File: config.mk
export PLATFORM = asap7
export DESIGN_NAME = rf_write_arbiter_flat
export DESIGN_NICKNAME = d
export VERILOG_FILES = /design/src/rtl/rf_write_arbiter_if.sv /design/src/rtl/rf_write_arbiter.sv /design/src/flat_wrapper.sv
export SDC_FILE = /design/constraint.sdc
export NUM_CORES = 1
export LEC_CHECK = 0
export BUFFER_PORTS_ARGS = -buffer_cell BUFx2_ASAP7_75t_R
export CAP_MARGIN = 20
export CORE_ASPECT_RATIO = 1.5
export CORE_MARGIN = 1.2
export CORE_UTILIZATION = 56
export CORNER = BC
export DETAILED_ROUTE_END_ITERATION = 6
export GPL_TIMING_DRIVEN = 1
export PLACE_DENSITY = 0.89
export SLEW_MARGIN = 0
export SYNTH_ARGS = -nofsm -noshare
export SYNTH_HDL_FRONTEND = slang
export SYNTH_SLANG_ARGS = --single-unit
File: constraint.sdc
# times in ps, capacitances in fF
create_clock -name clk -period 350 [get_ports clk]
set_clock_uncertainty 20 [all_clocks]
set_input_delay 87.5 -clock clk [delete_from_list [all_inputs] [get_ports clk]]
set_output_delay 87.5 -clock clk [all_outputs]
set_load 2 [all_outputs]
File: src/rtl/rf_write_arbiter_if.sv
// rf_write_arbiter_if
// Bundles the RegFile write-port arbitration signals.
//   wb_*          pipeline writeback request (no backpressure)
//   lu_*          long-latency result offer, valid/ready handshake
//   rf_*          single RegFile write port
//   stall_req     arbiter asks the pipeline to hold wb_valid low
//   pending_mask  destinations still buffered in the arbiter FIFO
//   proto_err     sticky flag: wb_valid seen while stall_req was high
// master: pipeline / long-latency side. slave: the arbiter.
interface rf_write_arbiter_if #(
  parameter int XLEN = 32
);
  logic            wb_valid;
  logic [4:0]      wb_rd;
  logic [XLEN-1:0] wb_data;
  logic            lu_valid;
  logic            lu_ready;
  logic [4:0]      lu_rd;
  logic [XLEN-1:0] lu_data;
  logic            rf_we;
  logic [4:0]      rf_rd;
  logic [XLEN-1:0] rf_wdata;
  logic            stall_req;
  logic [31:0]     pending_mask;
  logic            proto_err;

  modport master (
    output wb_valid, wb_rd, wb_data, lu_valid, lu_rd, lu_data,
    input  lu_ready, rf_we, rf_rd, rf_wdata, stall_req, pending_mask, proto_err
  );

  modport slave (
    input  wb_valid, wb_rd, wb_data, lu_valid, lu_rd, lu_data,
    output lu_ready, rf_we, rf_rd, rf_wdata, stall_req, pending_mask, proto_err
  );
endinterface

File: src/rtl/rf_write_arbiter.sv
// rf_write_arbiter
// Shares the RegFile write port between pipeline writeback (always first)
// and a long-latency unit whose results wait in a small FIFO and drain into
// idle writeback slots. A starvation counter raises stall_req when the FIFO
// head has waited STARVE_LIMIT cycles.
// Ports:
//   clk    system clock, posedge
//   rst_n  asynchronous active-low reset
//   bus    rf_write_arbiter_if.slave (wb_*, lu_*, rf_*, stall_req,
//          pending_mask, proto_err)
// Optional feature: define RF_ARB_BYPASS_EN to let an lu result write the
// RegFile in its accept cycle when the FIFO is empty and wb is idle.
module rf_write_arbiter #(
  parameter int XLEN         = 32,
  parameter int FIFO_DEPTH   = 2,
  parameter int STARVE_LIMIT = 4
) (
  input  logic                 clk,
  input  logic                 rst_n,
  rf_write_arbiter_if.slave    bus
);
  localparam int PW = $clog2(FIFO_DEPTH);
  localparam int CW = PW + 1;
  localparam logic [3:0] LIMIT = 4'(STARVE_LIMIT);

  logic [4:0]      rd_q   [FIFO_DEPTH];
  logic [XLEN-1:0] data_q [FIFO_DEPTH];
  logic [PW-1:0]   rd_ptr_q, rd_ptr_d, wr_ptr_q, wr_ptr_d;
  logic [CW-1:0]   count_q, count_d;
  logic [3:0]      starve_q, starve_d;
  logic            proto_err_q, proto_err_d;

  logic empty, full, stall;
  logic wb_grant, head_grant, byp_grant, push, pop, lu_ready;
  logic [31:0] pend;

  assign empty = (count_q == '0);
  assign full  = (count_q == CW'(FIFO_DEPTH));
  assign stall = !empty && (starve_q == LIMIT);

  always_comb begin
    wb_grant   = bus.wb_valid && !stall;
    head_grant = !wb_grant && !empty;
`ifdef RF_ARB_BYPASS_EN
    byp_grant  = !wb_grant && empty && bus.lu_valid;
`else
    byp_grant  = 1'b0;
`endif
    // Gated by rst_n so every output reads 0 while reset is held.
    lu_ready = rst_n && !full;
    push     = bus.lu_valid && lu_ready && !byp_grant;
    pop      = head_grant;
  end

  always_comb begin
    bus.rf_we    = 1'b0;
    bus.rf_rd    = '0;
    bus.rf_wdata = '0;
    if (rst_n) begin
      if (wb_grant) begin
        bus.rf_we    = (bus.wb_rd != 5'd0);
        bus.rf_rd    = bus.wb_rd;
        bus.rf_wdata = bus.wb_data;
      end else if (head_grant) begin
        bus.rf_we    = (rd_q[rd_ptr_q] != 5'd0);
        bus.rf_rd    = rd_q[rd_ptr_q];
        bus.rf_wdata = data_q[rd_ptr_q];
      end else if (byp_grant) begin
        bus.rf_we    = (bus.lu_rd != 5'd0);
        bus.rf_rd    = bus.lu_rd;
        bus.rf_wdata = bus.lu_data;
      end
    end
  end

  // Pointers wrap naturally because FIFO_DEPTH is a power of two.
  always_comb begin
    pend = '0;
    for (int i = 0; i < FIFO_DEPTH; i++) begin
      if (CW'(i) < count_q)
        pend = pend | (32'd1 << rd_q[rd_ptr_q + PW'(i)]);
    end
    pend[0] = 1'b0;
  end

  always_comb begin
    rd_ptr_d = pop  ? rd_ptr_q + PW'(1) : rd_ptr_q;
    wr_ptr_d = push ? wr_ptr_q + PW'(1) : wr_ptr_q;
    count_d  = count_q;
    if (push && !pop)      count_d = count_q + CW'(1);
    else if (pop && !push) count_d = count_q - CW'(1);

    starve_d = starve_q;
    if (empty || head_grant)   starve_d = 4'd0;
    else if (starve_q != LIMIT) starve_d = starve_q + 4'd1;

    proto_err_d = proto_err_q || (bus.wb_valid && stall);
  end

  always_ff @(posedge clk or negedge rst_n) begin
    if (!rst_n) begin
      rd_ptr_q    <= '0;
      wr_ptr_q    <= '0;
      count_q     <= '0;
      starve_q    <= '0;
      proto_err_q <= 1'b0;
      for (int i = 0; i < FIFO_DEPTH; i++) begin
        rd_q[i]   <= '0;
        data_q[i] <= '0;
      end
    end else begin
      rd_ptr_q    <= rd_ptr_d;
      wr_ptr_q    <= wr_ptr_d;
      count_q     <= count_d;
      starve_q    <= starve_d;
      proto_err_q <= proto_err_d;
      if (push) begin
        rd_q[wr_ptr_q]   <= bus.lu_rd;
        data_q[wr_ptr_q] <= bus.lu_data;
      end
    end
  end

  assign bus.lu_ready     = lu_ready;
  assign bus.stall_req    = stall;
  assign bus.pending_mask = pend;
  assign bus.proto_err    = proto_err_q;
endmodule

File: src/flat_wrapper.sv
// flat-port wrapper written by rule: the top's interface ports become plain ports
module rf_write_arbiter_flat 
#(
  parameter int XLEN         = 32,
  parameter int FIFO_DEPTH   = 2,
  parameter int STARVE_LIMIT = 4
)
  (clk, rst_n, bus_wb_valid, bus_wb_rd, bus_wb_data, bus_lu_valid, bus_lu_rd, bus_lu_data, bus_lu_ready, bus_rf_we, bus_rf_rd, bus_rf_wdata, bus_stall_req, bus_pending_mask, bus_proto_err);
  rf_write_arbiter_if #(.XLEN(XLEN)) bus_i ();
  input  logic clk;
  input  logic rst_n;
  input wire logic [$bits(bus_i.wb_valid)-1:0] bus_wb_valid;
  input wire logic [$bits(bus_i.wb_rd)-1:0] bus_wb_rd;
  input wire logic [$bits(bus_i.wb_data)-1:0] bus_wb_data;
  input wire logic [$bits(bus_i.lu_valid)-1:0] bus_lu_valid;
  input wire logic [$bits(bus_i.lu_rd)-1:0] bus_lu_rd;
  input wire logic [$bits(bus_i.lu_data)-1:0] bus_lu_data;
  output wire logic [$bits(bus_i.lu_ready)-1:0] bus_lu_ready;
  output wire logic [$bits(bus_i.rf_we)-1:0] bus_rf_we;
  output wire logic [$bits(bus_i.rf_rd)-1:0] bus_rf_rd;
  output wire logic [$bits(bus_i.rf_wdata)-1:0] bus_rf_wdata;
  output wire logic [$bits(bus_i.stall_req)-1:0] bus_stall_req;
  output wire logic [$bits(bus_i.pending_mask)-1:0] bus_pending_mask;
  output wire logic [$bits(bus_i.proto_err)-1:0] bus_proto_err;
  assign bus_i.wb_valid = bus_wb_valid;
  assign bus_i.wb_rd = bus_wb_rd;
  assign bus_i.wb_data = bus_wb_data;
  assign bus_i.lu_valid = bus_lu_valid;
  assign bus_i.lu_rd = bus_lu_rd;
  assign bus_i.lu_data = bus_lu_data;
  assign bus_lu_ready = bus_i.lu_ready;
  assign bus_rf_we = bus_i.rf_we;
  assign bus_rf_rd = bus_i.rf_rd;
  assign bus_rf_wdata = bus_i.rf_wdata;
  assign bus_stall_req = bus_i.stall_req;
  assign bus_pending_mask = bus_i.pending_mask;
  assign bus_proto_err = bus_i.proto_err;
  rf_write_arbiter #(.XLEN(XLEN), .FIFO_DEPTH(FIFO_DEPTH), .STARVE_LIMIT(STARVE_LIMIT)) u_core (.clk(clk), .rst_n(rst_n), .bus(bus_i));
endmodule
# Word level (Yosys, flattened, before mapping)
# Index checks and enable logic that the tools add are counted.
# totals
wordCells	81
input_bits	78
ff_bits	83
# classes
magnitude_cmp	6
reduce_logical	22
add_sub_neg	5
eq_ne	3
n_mux	30
n_shift	2
bitwise	4
# op_table
cell	n
2-to-1 mux 32 bit	9
bitwise mux 64 bit	1
left shift 1 x 5 -> 32 bit (first input constant)	2
2-to-1 mux 5 bit	10
demux 32 bit (select 1 bit)	1
bitwise OR 32 bit	1
bitwise mux 10 bit	1
nonzero test 5 bit	2
logical AND 1 bit	9
2-to-1 mux 4 bit	2
greater-or-equal comparator 2 bit (second input constant)	3
zero test 1 bit	6
NOT 1 -> 2 bit	3
demux 5 bit (select 1 bit)	1
adder 4 x 1 -> 4 bit (second input constant)	1
equality test 4 x 3 -> 1 bit (second input constant)	1
< comparator 1 x 2 -> 1 bit (first input constant)	2
2-to-1 mux 2 bit	2
!= test 4 x 3 -> 1 bit (second input constant)	1
nonzero test 2 bit	2
2-to-1 mux 1 bit	3
adder 1 bit (second input constant)	2
adder 2 x 1 -> 2 bit (second input constant)	1
equality test 2 bit (second input constant)	1
4 further kinds	5

# Depth between registers and ports, before layout
# Gate-level depths: netlist (run 1).
# logic_depth
depth_word	10
depth_mapped	7
ltp_nobuf	5

# Worst setup path before layout (run 1)
# OpenSTA, ideal clock, no wires.
# synth_timing
kind	input -> output
startpoint	input port bus_wb_valid
endpoint	output port bus_rf_wdata[13]
path_stages	6
t_required_ps	242.5
slack_ps	44.9
arrival_time_ps	197.6
n_path_buf	2
path_cell_list	INVx1 AO31x2 BUFx2 BUFx2 AO33x2 AND2x2
# synth_via
elab_chain_cells	6
# synth_lines
item	line_no	text
from (decl)	flat_wrapper.sv:12	input wire logic [$bits(bus_i.wb_valid)-1:0] bus_wb_valid;
logical AND 1 bit (*)	rf_write_arbiter.sv:42	wb_grant = bus.wb_valid && !stall;
zero test 1 bit	rf_write_arbiter.sv:43	head_grant = !wb_grant && !empty;
logical AND 1 bit	rf_write_arbiter.sv:43	
2-to-1 mux 32 bit	rf_write_arbiter.sv:64	end else if (head_grant) begin
2-to-1 mux 32 bit (*)	rf_write_arbiter.sv:60	if (wb_grant) begin
2-to-1 mux 32 bit (*)	rf_write_arbiter.sv:59	if (rst_n) begin
to (decl)	flat_wrapper.sv:21	output wire logic [$bits(bus_i.rf_wdata)-1:0] bus_rf_wdata;
# Mark *: on every way between the ends. The rest lies on a longest branch, timed or not.

# Final worst setup path (run 1)
# layout_timing
startpoint	register u_core.rd_ptr_q
endpoint	output port bus_rf_wdata[3]
# layout_via
elab_chain_cells	7
# layout_lines
item	line_no	text
from (decl)	rf_write_arbiter.sv:28	logic [PW-1:0] rd_ptr_q, rd_ptr_d, wr_ptr_q, wr_ptr_d;
from (signal assigned)	rf_write_arbiter.sv:112	rd_ptr_q <= rd_ptr_d;
NOT 1 -> 2 bit (not written as such)	rf_write_arbiter.sv:67	bus.rf_wdata = data_q[rd_ptr_q];
2-to-1 mux 32 bit (not written as such) (3 in a row)	rf_write_arbiter.sv:67	
2-to-1 mux 32 bit	rf_write_arbiter.sv:64	
2-to-1 mux 32 bit	rf_write_arbiter.sv:60	
2-to-1 mux 32 bit	rf_write_arbiter.sv:59	
# No other way between the ends. The select of a mux whose other input is x is not followed.

==> results of run 1 <==
[logic make-up (layout without fill, tap and decap cells)]
group                  count (synthesis)  count (layout)  share of synthesized area
AO/OA/AOI/OAI                        210             210                     0.2742
XOR/XNOR                               6               6                    0.01167
buffers and inverters                147             303                     0.1050
flip-flops                            83              83                     0.3815
other                                  2              84                   0.001061
AND/OR/NAND/NOR                      204             205                     0.2266
[per-stage QoR]
step             util  area (um2)  std cells  total power, mW
2_1_floorplan       -       86.07        734            1.843
3_3_place_gp   0.6782       97.18        946            1.988
3_5_place_dp   0.6782       97.18        946            2.013
4_1_cts        0.6971       99.89        968            2.287
5_1_grt        0.7381       105.8        999            2.605
6_report       0.7381       105.8        999            2.541
[report_power, final]
group | internal [mW] | switching [mW] | total (mW)
Sequential | 0.595 | 0.144 | 0.738
Clock | 0.102 | 0.129 | 0.231
Combinational | 0.777 | 0.794 | 1.57
Total | 1.47 | 1.07 | 2.54
[worst max-delay path by stage]
stage,startpoint,depth (start not counted),to
after floorplan,bus_wb_valid,6,bus_rf_wdata[13]
after global placement,bus_wb_valid,7,bus_rf_wdata[10]
after detailed placement,bus_wb_valid,7,bus_rf_wdata[5]
after CTS,u_core.rd_ptr_q$_DFFE_PN0P_,7,bus_rf_wdata[15]
after global routing,u_core.rd_ptr_q$_DFFE_PN0P_,8,bus_rf_wdata[22]
final,u_core.rd_ptr_q$_DFFE_PN0P_,8,bus_rf_wdata[3]
[state kept, by name, indices dropped and copies added, names as in the netlist]
name	count
u_core.rd_ptr_q	1
u_core.rd_q	10
u_core.wr_ptr_q	1
u_core.bus.proto_err	1
u_core.data_q	64
u_core.starve_q	4
u_core.count_q	2
[worst max-delay path: cells and delay by family, from the launching register on]
| kind | cells | cell delay, ps |
|---|---|---|
| compound gates | 2 | 46 |
| buf+inv | 4 | 69 |
| flops | 1 | 56 |
| simple gates | 2 | 24 |
[cells in the final DEF, fill, tap and decap left out, drive strengths merged, types with 2 or more instances in the layout]
master / n
AO21: 115
NAND2: 9
OR2: 3
INV: 88
XOR2: 2
NOR2: 35
AOI211: 2
OA211: 2
AND2: 57
OA21: 7
AO32: 28
OR3: 15
BUF: 215
OAI21: 3
XNOR2: 4
AO33: 45
DFFASRHQN: 83
AND4: 2
AND3: 81
TIEHI: 83
AOI21: 6
[metal layers]
metal / vias up / global-route usage / share of wire
M1: 2708 / - / -
M4: 145 / 0.02746 / 0.14
M2: 3942 / 0.2358 / 0.27
M6: 0 / 0 / 0
M7: - / 0 / 0
M5: 0 / 0.04694 / 0.057
M3: 863 / 0.2537 / 0.53
[area by class of cell]
class                           instances  area [um2]  area share
Inverter                               83       3.645     0.03446
Clock buffer                           11       1.327     0.01254
Tap cell                              108       3.149     0.02978
Timing Repair Buffer                  204       18.41      0.1741
Tie cell                               84       3.674     0.03474
Sequential cell                        83       31.46      0.2975
Multi-Input combinational cell        421       43.68      0.4130
Clock inverter                          5      0.4082    0.003860
[repair_timing]
action	in CTS	in global routing
resized for setup	12	90
pin swaps	2	20
endpoints found under the setup margin	60	60
gates cloned	1	11
setup buffers	5	21
==> flow_metrics.tcl, run 1 <==
set metrics [dict create \
    wl_per_cell_um 2.319 \
    drtAntennaViolNets 0 \
    fmaxAchievable_ghz 2.797 \
    synth_top_area_share 0.3815 \
    max_cap_viol_count 0 \
    cts_tree "built" \
    clk_pin_slew_ps 21 \
    setup_viol 59 \
    numCtsBuffers 9 \
    cellPowerDensity_mw_per_mm2 24030 \
    min_from "u_core.bus.proto_err$_DFF_PN0_" \
    htree_levels 3 \
    drive_gt1_frac 0.4085 \
    synthArstFlopShare 1.000 \
    die_y_um 17.26 \
    path_class "flop to output pin" \
    synth-seq-area-share 0.3815 \
    cp-end-kind "output pin" \
    r2r-end "u_core.data_q[56]$_DFFE_PN0P_" \
    netlist_top_cells_area "DFFASRHQNx1, AO21x1, AND3x1" \
    die_w_um 12.31 \
    totalWireLength_mm 2.317 \
    fin_crit_ps 357.5 \
    drt_iter0_markers 281 \
    worst_path_max_delay_cell "DFFASRHQNx1" \
    fillCellCount 697 \
    syn-cell-area_um2 82.48 \
    synth-seq-cells 83 \
    startpoint_type "flop" \
    dieArea_um2 212.5 \
    clockBufferDepth 2 \
    synth_most_common_cell "AO21x1" \
    coreArea_um2 143.3 \
    tns_ps -226.6 \
    rsz0062_at_grt "true" \
    final-max-slew-violation-count 0 \
    finalCritPeriodShare 1.021 \
    ir_worst_vdd_uv 9043 \
    dp_hpwl_mm 1.470 \
    place_congestion 0.5724 \
    grt_overflow_total 0 \
    io_buffers 149 \
    design.portCount 151 \
    area_delta_synth_final_pct 28.23 \
    yosys_warnings 1 \
    path_max_fanout 8 \
    grt.total_usage 0.1162 \
    drc 0 \
    relSlewSlack 0.5647 \
    status "finished, violations left" \
    diodes 0 \
    core.rowCount 54 \
    vias_per_cell 7.666 \
    grt_max_degree 57 \
    netlist_instances 652 \
    wl_m3_mm 1.218 \
    syn_area_per_cell_um2 0.1265 \
    m2_length_um 630 \
    cts.sinks 83 \
    clockRootBuffer "BUFx4" \
    power.leakage_nw 58.09 \
    vias 7658 \
    wl_m4_um 335 \
    reg2reg_depth 5 \
    worst_slack_ps -7.509 \
    synth_cell_types 32 \
    synth-main-ff-cell "DFFASRHQNx1" \
    dpl_worst_slack_ps 26.76 \
    min_delay_worst_endpoint "u_core.bus.proto_err$_DFF_PN0_" \
    cp.arrival_ps 250 \
    hold_ws_ps 25.96 \
    cpPeakStageDelay_ps 56 \
    holdPathStages 2 \
    yosysTopAreaCell "DFFASRHQNx1" \
    finalHoldViolCount 0 \
    crit_required_ps 243 \
    violations "negative setup slack" \
    clock_latency_ps 48 \
    path_cells "BUFx10 -> BUFx6f -> BUFx12f -> NOR2x1 -> AO21x1 -> AO33x2 -> AND2x2 -> BUFx2" \
    worst_slew_pin_slew_ps 139.3 \
    initial_core_util 0.5756 \
    synthTopCellsByCount "AO21x1, DFFASRHQNx1, INVx1" \
    hp-class "flop to flop" \
    cts_hold_buf 0 \
    drt-pass1-iter-count 5 \
    fin_nets 964 \
    regToRegSetupSlack_ps 101 \
    reg2reg_from "u_core.count_q[0]$_DFFE_PN0P_" \
    grt_first_pass_wirelength_mm 3.289 \
    grt_pass1_vias 6748 \
]
Note: power is estimated with default switching activity, not from simulation.
==> inputs of run 2 (changes only) <==
--- a/config.mk
+++ b/config.mk
@@ -7,7 +7,7 @@
 export LEC_CHECK = 0
 export BUFFER_PORTS_ARGS = -buffer_cell BUFx2_ASAP7_75t_R
 export CAP_MARGIN = 20
-export CORE_ASPECT_RATIO = 1.5
+export CORE_ASPECT_RATIO = 0.9
 export CORE_MARGIN = 1.2
 export CORE_UTILIZATION = 56
 export CORNER = BC
==> run 2 against run 1 <==
Effect of this change: the run still ends with negative setup slack unresolved; clock-buffer cell count rose by 3; non-clock buffer count fell by 19; sequential share of layout area rose by 1.3 points; core utilization fell by 3.8 points; global-route usage fell by 0.44 points; setup slack improved by 6.2 ps; final cell count fell by 4.3%; power fell by 5.0%; critical path depth did not move; combinational power fell by 9%; largest cell class unchanged; highest routed layer unchanged.
==> flow_metrics.tcl, run 2 (synthesized netlist as in run 1, its figures left out) <==
set metrics [dict create \
    htree_levels 3 \
    internal_power_mw 1.407 \
    path_class "flop to output pin" \
    reg_top3 "u_core.data_q: 64 flops, u_core.rd_q: 10 flops, u_core.starve_q: 4 flops" \
    regMostFlops "u_core.data_q" \
    combPwrFrac 0.594 \
    cts.sinks 83 \
    die_w_um 15.19 \
    initial_core_util 0.5707 \
    wl_per_cell_um 2.197 \
    violations "negative setup slack" \
    cellPowerDensity_mw_per_mm2 23860 \
    grt_first_pass_wirelength_mm 3.118 \
    dpl_worst_slack_ps 22.19 \
    fin_nets 945 \
    relSlewSlack 0.6287 \
    drc 0 \
    fmaxAchievable_ghz 2.846 \
    clock_power_share 0.105 \
    area_delta_synth_final_pct 22.73 \
    reg2reg_depth 5 \
    diodes 0 \
    grt_overflow_total 0 \
    dp_hpwl_mm 1.402 \
    swShare 0.4174 \
    worst_slack_ps -1.327 \
    design.portCount 151 \
    final-max-slew-violation-count 0 \
    hp-class "input pin to asynchronous set/reset pin" \
    startpoint_type "flop" \
    vias_per_cell 7.856 \
    grt.total_usage 0.1118 \
    drt_iter0_markers 272 \
    grt_pass1_vias 6338 \
    m2_length_um 645 \
    totalWireLength_mm 2.100 \
    r2r-end "u_core.rd_q[5]$_DFFE_PN0P_" \
    finalHoldViolCount 0 \
    place_congestion 0.6048 \
    coreArea_um2 144.5 \
    drive_gt1_frac 0.3888 \
    ir_worst_vdd_uv 7539 \
    die_y_um 13.91 \
    clock_latency_ps 47 \
    worst_slew_pin_slew_ps 118.8 \
    regToRegSetupSlack_ps 92 \
    clockBufferDepth 2 \
    path_max_fanout 16 \
    dieArea_um2 211.4 \
    grt_max_degree 45 \
    wl_m4_um 351 \
    seqPwrFrac 0.301 \
    drtAntennaViolNets 0 \
    power.leakage_nw 52.84 \
    cp.arrival_ps 244 \
    core.rowCount 42 \
    clk_pin_slew_ps 18 \
    vias 7510 \
    clockRootBuffer "BUFx4" \
    numCtsBuffers 9 \
    cts_hold_buf 0 \
    io_buffers 149 \
    crit_required_ps 243 \
    cp-end-kind "output pin" \
    status "finished, violations left" \
    p_sw_mw 1.008 \
    cts_tree "built" \
    final_common_cell "BUFx2" \
    drt-pass1-iter-count 7 \
    setup_viol 1 \
    reg2reg_from "u_core.count_q[0]$_DFFE_PN0P_" \
    postLayoutCellArea_um2 101.2 \
    post_dp_cell_area_um2 96.45 \
    final_cell_mix "BUFx2, AO21x1, DFFASRHQNx1, TIEHIx1, INVx1" \
    wl_m3_mm 1.013 \
    largest_reg_flops 64 \
    fin_crit_ps 351.3 \
    max_cap_viol_count 0 \
    finalCritPeriodShare 1.004 \
]
[run 2: changes by cell type in the layout (fill, tap and decap cells not counted), moves of 2 or more]
cell / change
AND2x2: +7
AND2x4: -7
BUFx12f: -2
BUFx2: +37
BUFx3: -43
BUFx4: +4
BUFx4f: -2
BUFx6f: -11
INVx3: -3
NOR2x1: +5
NOR2x2: -5
[run 2: area by class of cell]
type,instances,area (um2)
Tie cell,84,3.674
Tap cell,84,2.449
Clock inverter,2,0.1750
Inverter,83,3.645
Clock buffer,14,1.808
Timing Repair Buffer,185,15.00
Fill cell,814,43.29
Multi-Input combinational cell,421,43.01
Sequential cell,83,31.46
[run 2: worst max-delay path, cell delays in order, from the launching register on]
cell,delay (ps)
DFFASRHQNx1,42
BUFx3,19
BUFx10,20
BUFx12f,17
NOR2x1,13
AO21x1,18
AO33x2,28
AND2x2,14
BUFx2,15
[run 2: worst max-delay path by stage]
| stage | slack [ps] | end | from |
|---|---|---|---|
| floorplan | 45 | bus_rf_wdata[13] | bus_wb_valid |
| global placement | 24 | bus_rf_wdata[7] | bus_wb_valid |
| global route | -6 | bus_rf_wdata[9] | u_core.rd_ptr_q$_DFFE_PN0P_ |
| finish | -1 | bus_rf_wdata[9] | u_core.rd_ptr_q$_DFFE_PN0P_ |
| CTS | -1 | bus_rf_wdata[8] | u_core.rd_ptr_q$_DFFE_PN0P_ |
| detailed placement | 22 | bus_rf_wdata[8] | bus_wb_valid |
[run 2: power groups by stage]
stage	Clock [mW]	Sequential [mW]	Combinational, mW
2_1_floorplan	0	0.712	1.13
3_3_place_gp	0	0.732	1.27
3_5_place_dp	0	0.737	1.27
4_1_cts	0.254	0.722	1.33
5_1_grt	0.266	0.737	1.49
6_report	0.253	0.728	1.43
[run 2: metrics by stage]
stage               utilization  power (mW)  setup TNS [ps]  std cells  hold WS (ps)
floorplan                     -       1.843               0        734         26.17
finish                   0.7005       2.415          -1.327        956         22.61
detailed placement       0.6674       2.012               0        923         27.11
global route             0.7005       2.488          -59.78        956         19.87
global placement         0.6674       1.998               0        923         26.24
CTS                      0.6867       2.302          -5.574        946         22.59
[run 2: repair_timing]
action	CTS	global route
setup endpoints to repair	56	62
pin swaps	0	2
setup buffers	7	4
gates resized for setup	2	26
gates cloned	0	6
[run 2: per-layer routing]
metal | share of wire | global-route usage | vias to the layer above
M7 | 0 | 0 | -
M3 | 0.48 | 0.2181 | 822
M4 | 0.17 | 0.03944 | 107
M2 | 0.31 | 0.2548 | 3911
M6 | 0 | 0 | 0
M1 | - | - | 2670
M5 | 0.042 | 0.03719 | 0
==> inputs of run 3 (changes only) <==
--- a/config.mk
+++ b/config.mk
@@ -7,7 +7,6 @@
 export LEC_CHECK = 0
 export BUFFER_PORTS_ARGS = -buffer_cell BUFx2_ASAP7_75t_R
 export CAP_MARGIN = 20
-export CORE_ASPECT_RATIO = 0.9
 export CORE_MARGIN = 1.2
 export CORE_UTILIZATION = 56
 export CORNER = BC
==> run 3 against run 2 <==
Effect of this change: the flow still finishes with violations (negative setup slack); clock power grew 7%; first-iteration DRC count grew 58%; routed wire length is essentially flat; sequential power shrank 1%; non-clock buffer count shrank 3; clock-buffer cell count shrank 1; power shrank 1.7%; fmax shrank 0.40%; design area shrank 0.24%.
==> flow_metrics.tcl, run 3 (synthesized netlist as in run 1, its figures left out) <==
set metrics [dict create \
    htree_levels 3 \
    internal_power_mw 1.377 \
    reg2reg_from "u_core.count_q[0]$_DFFE_PN0P_" \
    hold_ws_ps 21.58 \
    vias_per_cell 7.689 \
    path_cells "BUFx6f -> BUFx6f -> NOR2x1 -> AO21x1 -> AO33x2 -> AND2x2 -> BUFx2" \
    cp-end-kind "output pin" \
    path_class "flop to output pin" \
    p_sw_mw 0.9955 \
    m2_length_um 633 \
    worst_path_max_delay_cell "DFFASRHQNx1" \
    clockBufferDepth 2 \
    grt_first_pass_wirelength_mm 3.251 \
    die_w_um 14.54 \
    hp-class "input pin to asynchronous set/reset pin" \
    dp_hpwl_mm 1.453 \
    worst_slack_ps -2.721 \
    final_cell_mix "BUFx2, AO21x1, DFFASRHQNx1, TIEHIx1, INVx1" \
    path_delay_family "buffers and inverters" \
    largest_reg_flops 64 \
    io_buffers 149 \
    fin_nets 941 \
    fin_crit_ps 352.7 \
    regMostFlops "u_core.data_q" \
    max_cap_viol_count 0 \
    coreArea_um2 143.1 \
    power.leakage_nw 52.47 \
    fmaxAchievable_ghz 2.835 \
    crit_required_ps 243 \
    cp.arrival_ps 245 \
    grt.total_usage 0.1160 \
    final_common_cell "BUFx2" \
    core.rowCount 44 \
    grt_overflow_total 0 \
    grt_pass1_vias 6607 \
    vias 7351 \
    regToRegSetupSlack_ps 99 \
    wl_per_cell_um 2.199 \
    final-max-slew-violation-count 0 \
    path_max_fanout 37 \
    swShare 0.4195 \
    clk_pin_slew_ps 22 \
    place_congestion 0.6138 \
    finalHoldViolCount 0 \
    combPwrFrac 0.582 \
    cts.sinks 83 \
    initial_core_util 0.5765 \
    rsz0062_at_grt "true" \
    drt_iter0_markers 429 \
    area_delta_synth_final_pct 22.43 \
    cts_tree "built" \
    violations "negative setup slack" \
    finalCritPeriodShare 1.008 \
    numCtsBuffers 9 \
    dpl_worst_slack_ps 31.74 \
    fillCellCount 722 \
    path_common_cell "BUFx6f" \
    r2r-end "u_core.count_q[1]$_DFFE_PN0P_" \
    drive_gt1_frac 0.3790 \
    status "finished, violations left" \
    ir_worst_vdd_uv 8041 \
    clock_latency_ps 49 \
    startpoint_type "flop" \
    diodes 0 \
    tns_ps -8.318 \
    drt-pass1-iter-count 5 \
    wl_m3_mm 1.033 \
    seqPwrFrac 0.304 \
    drtAntennaViolNets 0 \
    reg_top3 "u_core.data_q: 64 flops, u_core.rd_q: 10 flops, u_core.starve_q: 4 flops" \
    cts_hold_buf 0 \
    totalWireLength_mm 2.102 \
    clock_power_share 0.114 \
    cellPowerDensity_mw_per_mm2 23500 \
    relSlewSlack 0.5883 \
    design.portCount 151 \
    clockRootBuffer "BUFx4" \
    reg2reg_depth 6 \
    grt_max_degree 46 \
    cpPeakStageDelay_ps 44 \
    setup_viol 6 \
    worst-path-buf-inv 3 \
    dieArea_um2 211.3 \
    worst_slew_pin_slew_ps 131.7 \
    drc 0 \
    die_y_um 14.54 \
    wl_m4_um 336 \
]
-- run 3: cell count changes in the layout (fill, tap and decap cells not counted), sizes merged --
cell	delta
BUF	-4
AND2	-1
CKINVDC	+1
-- run 3: what timing repair did --
item                                    CTS  global route
cloned                                    0             3
pin swaps                                 0             2
setup buffers                             4             5
endpoints found under the setup margin   55            60
gates resized for setup                  12            22
-- run 3: per-layer routing --
layer	global-route usage	up-vias	share of wire
M7	0	-	0
M5	0.03378	0	0.047
M4	0.03591	117	0.16
M6	0	0	0
M3	0.2357	760	0.49
M1	-	2661	-
M2	0.2600	3813	0.30
-- run 3: through the flow --
stage / power, mW / area [um2] / cells / utilization
floorplan: 1.843 / 86.07 / 734 / -
global placement: 1.980 / 96.53 / 928 / 0.6748
detailed placement: 2.003 / 96.53 / 928 / 0.6748
CTS: 2.290 / 99.46 / 948 / 0.6953
global route: 2.440 / 101.0 / 956 / 0.7059
finish: 2.373 / 101.0 / 956 / 0.7059
-- run 3: final cells by class --
cell class / instances / area, um2 / area share
clock buffers: 13 / 1.793 / 0.01776
well taps: 88 / 2.566 / 0.02541
multi-input cells: 420 / 42.62 / 0.4220
clock inverters: 3 / 0.4957 / 0.004909
inverters: 83 / 3.645 / 0.03610
repair buffers: 182 / 14.73 / 0.1458
tie cells: 84 / 3.674 / 0.03638
flip-flops and latches: 83 / 31.46 / 0.3116
-- run 3: worst max path at each step --
| stage | slack [ps] | endpoint | from | cells after the start |
|---|---|---|---|---|
| finish | -3 | bus_rf_wdata[15] | u_core.rd_ptr_q$_DFFE_PN0P_ | 7 |
| global route | -6 | bus_rf_wdata[13] | u_core.rd_ptr_q$_DFFE_PN0P_ | 7 |
| CTS | -5 | bus_rf_wdata[13] | u_core.rd_ptr_q$_DFFE_PN0P_ | 6 |
| detailed placement | 32 | bus_rf_wdata[7] | bus_wb_valid | 7 |
| global placement | 35 | bus_rf_wdata[9] | bus_wb_valid | 7 |
| floorplan | 45 | bus_rf_wdata[13] | bus_wb_valid | 6 |
-- run 3: power by group through the flow --
stage	Combinational, mW	Clock (mW)	Sequential [mW]
floorplan	1.13	0	0.712
global placement	1.24	0	0.735
detailed placement	1.26	0	0.740
CTS	1.30	0.268	0.722
global route	1.43	0.280	0.730
finish	1.38	0.271	0.721
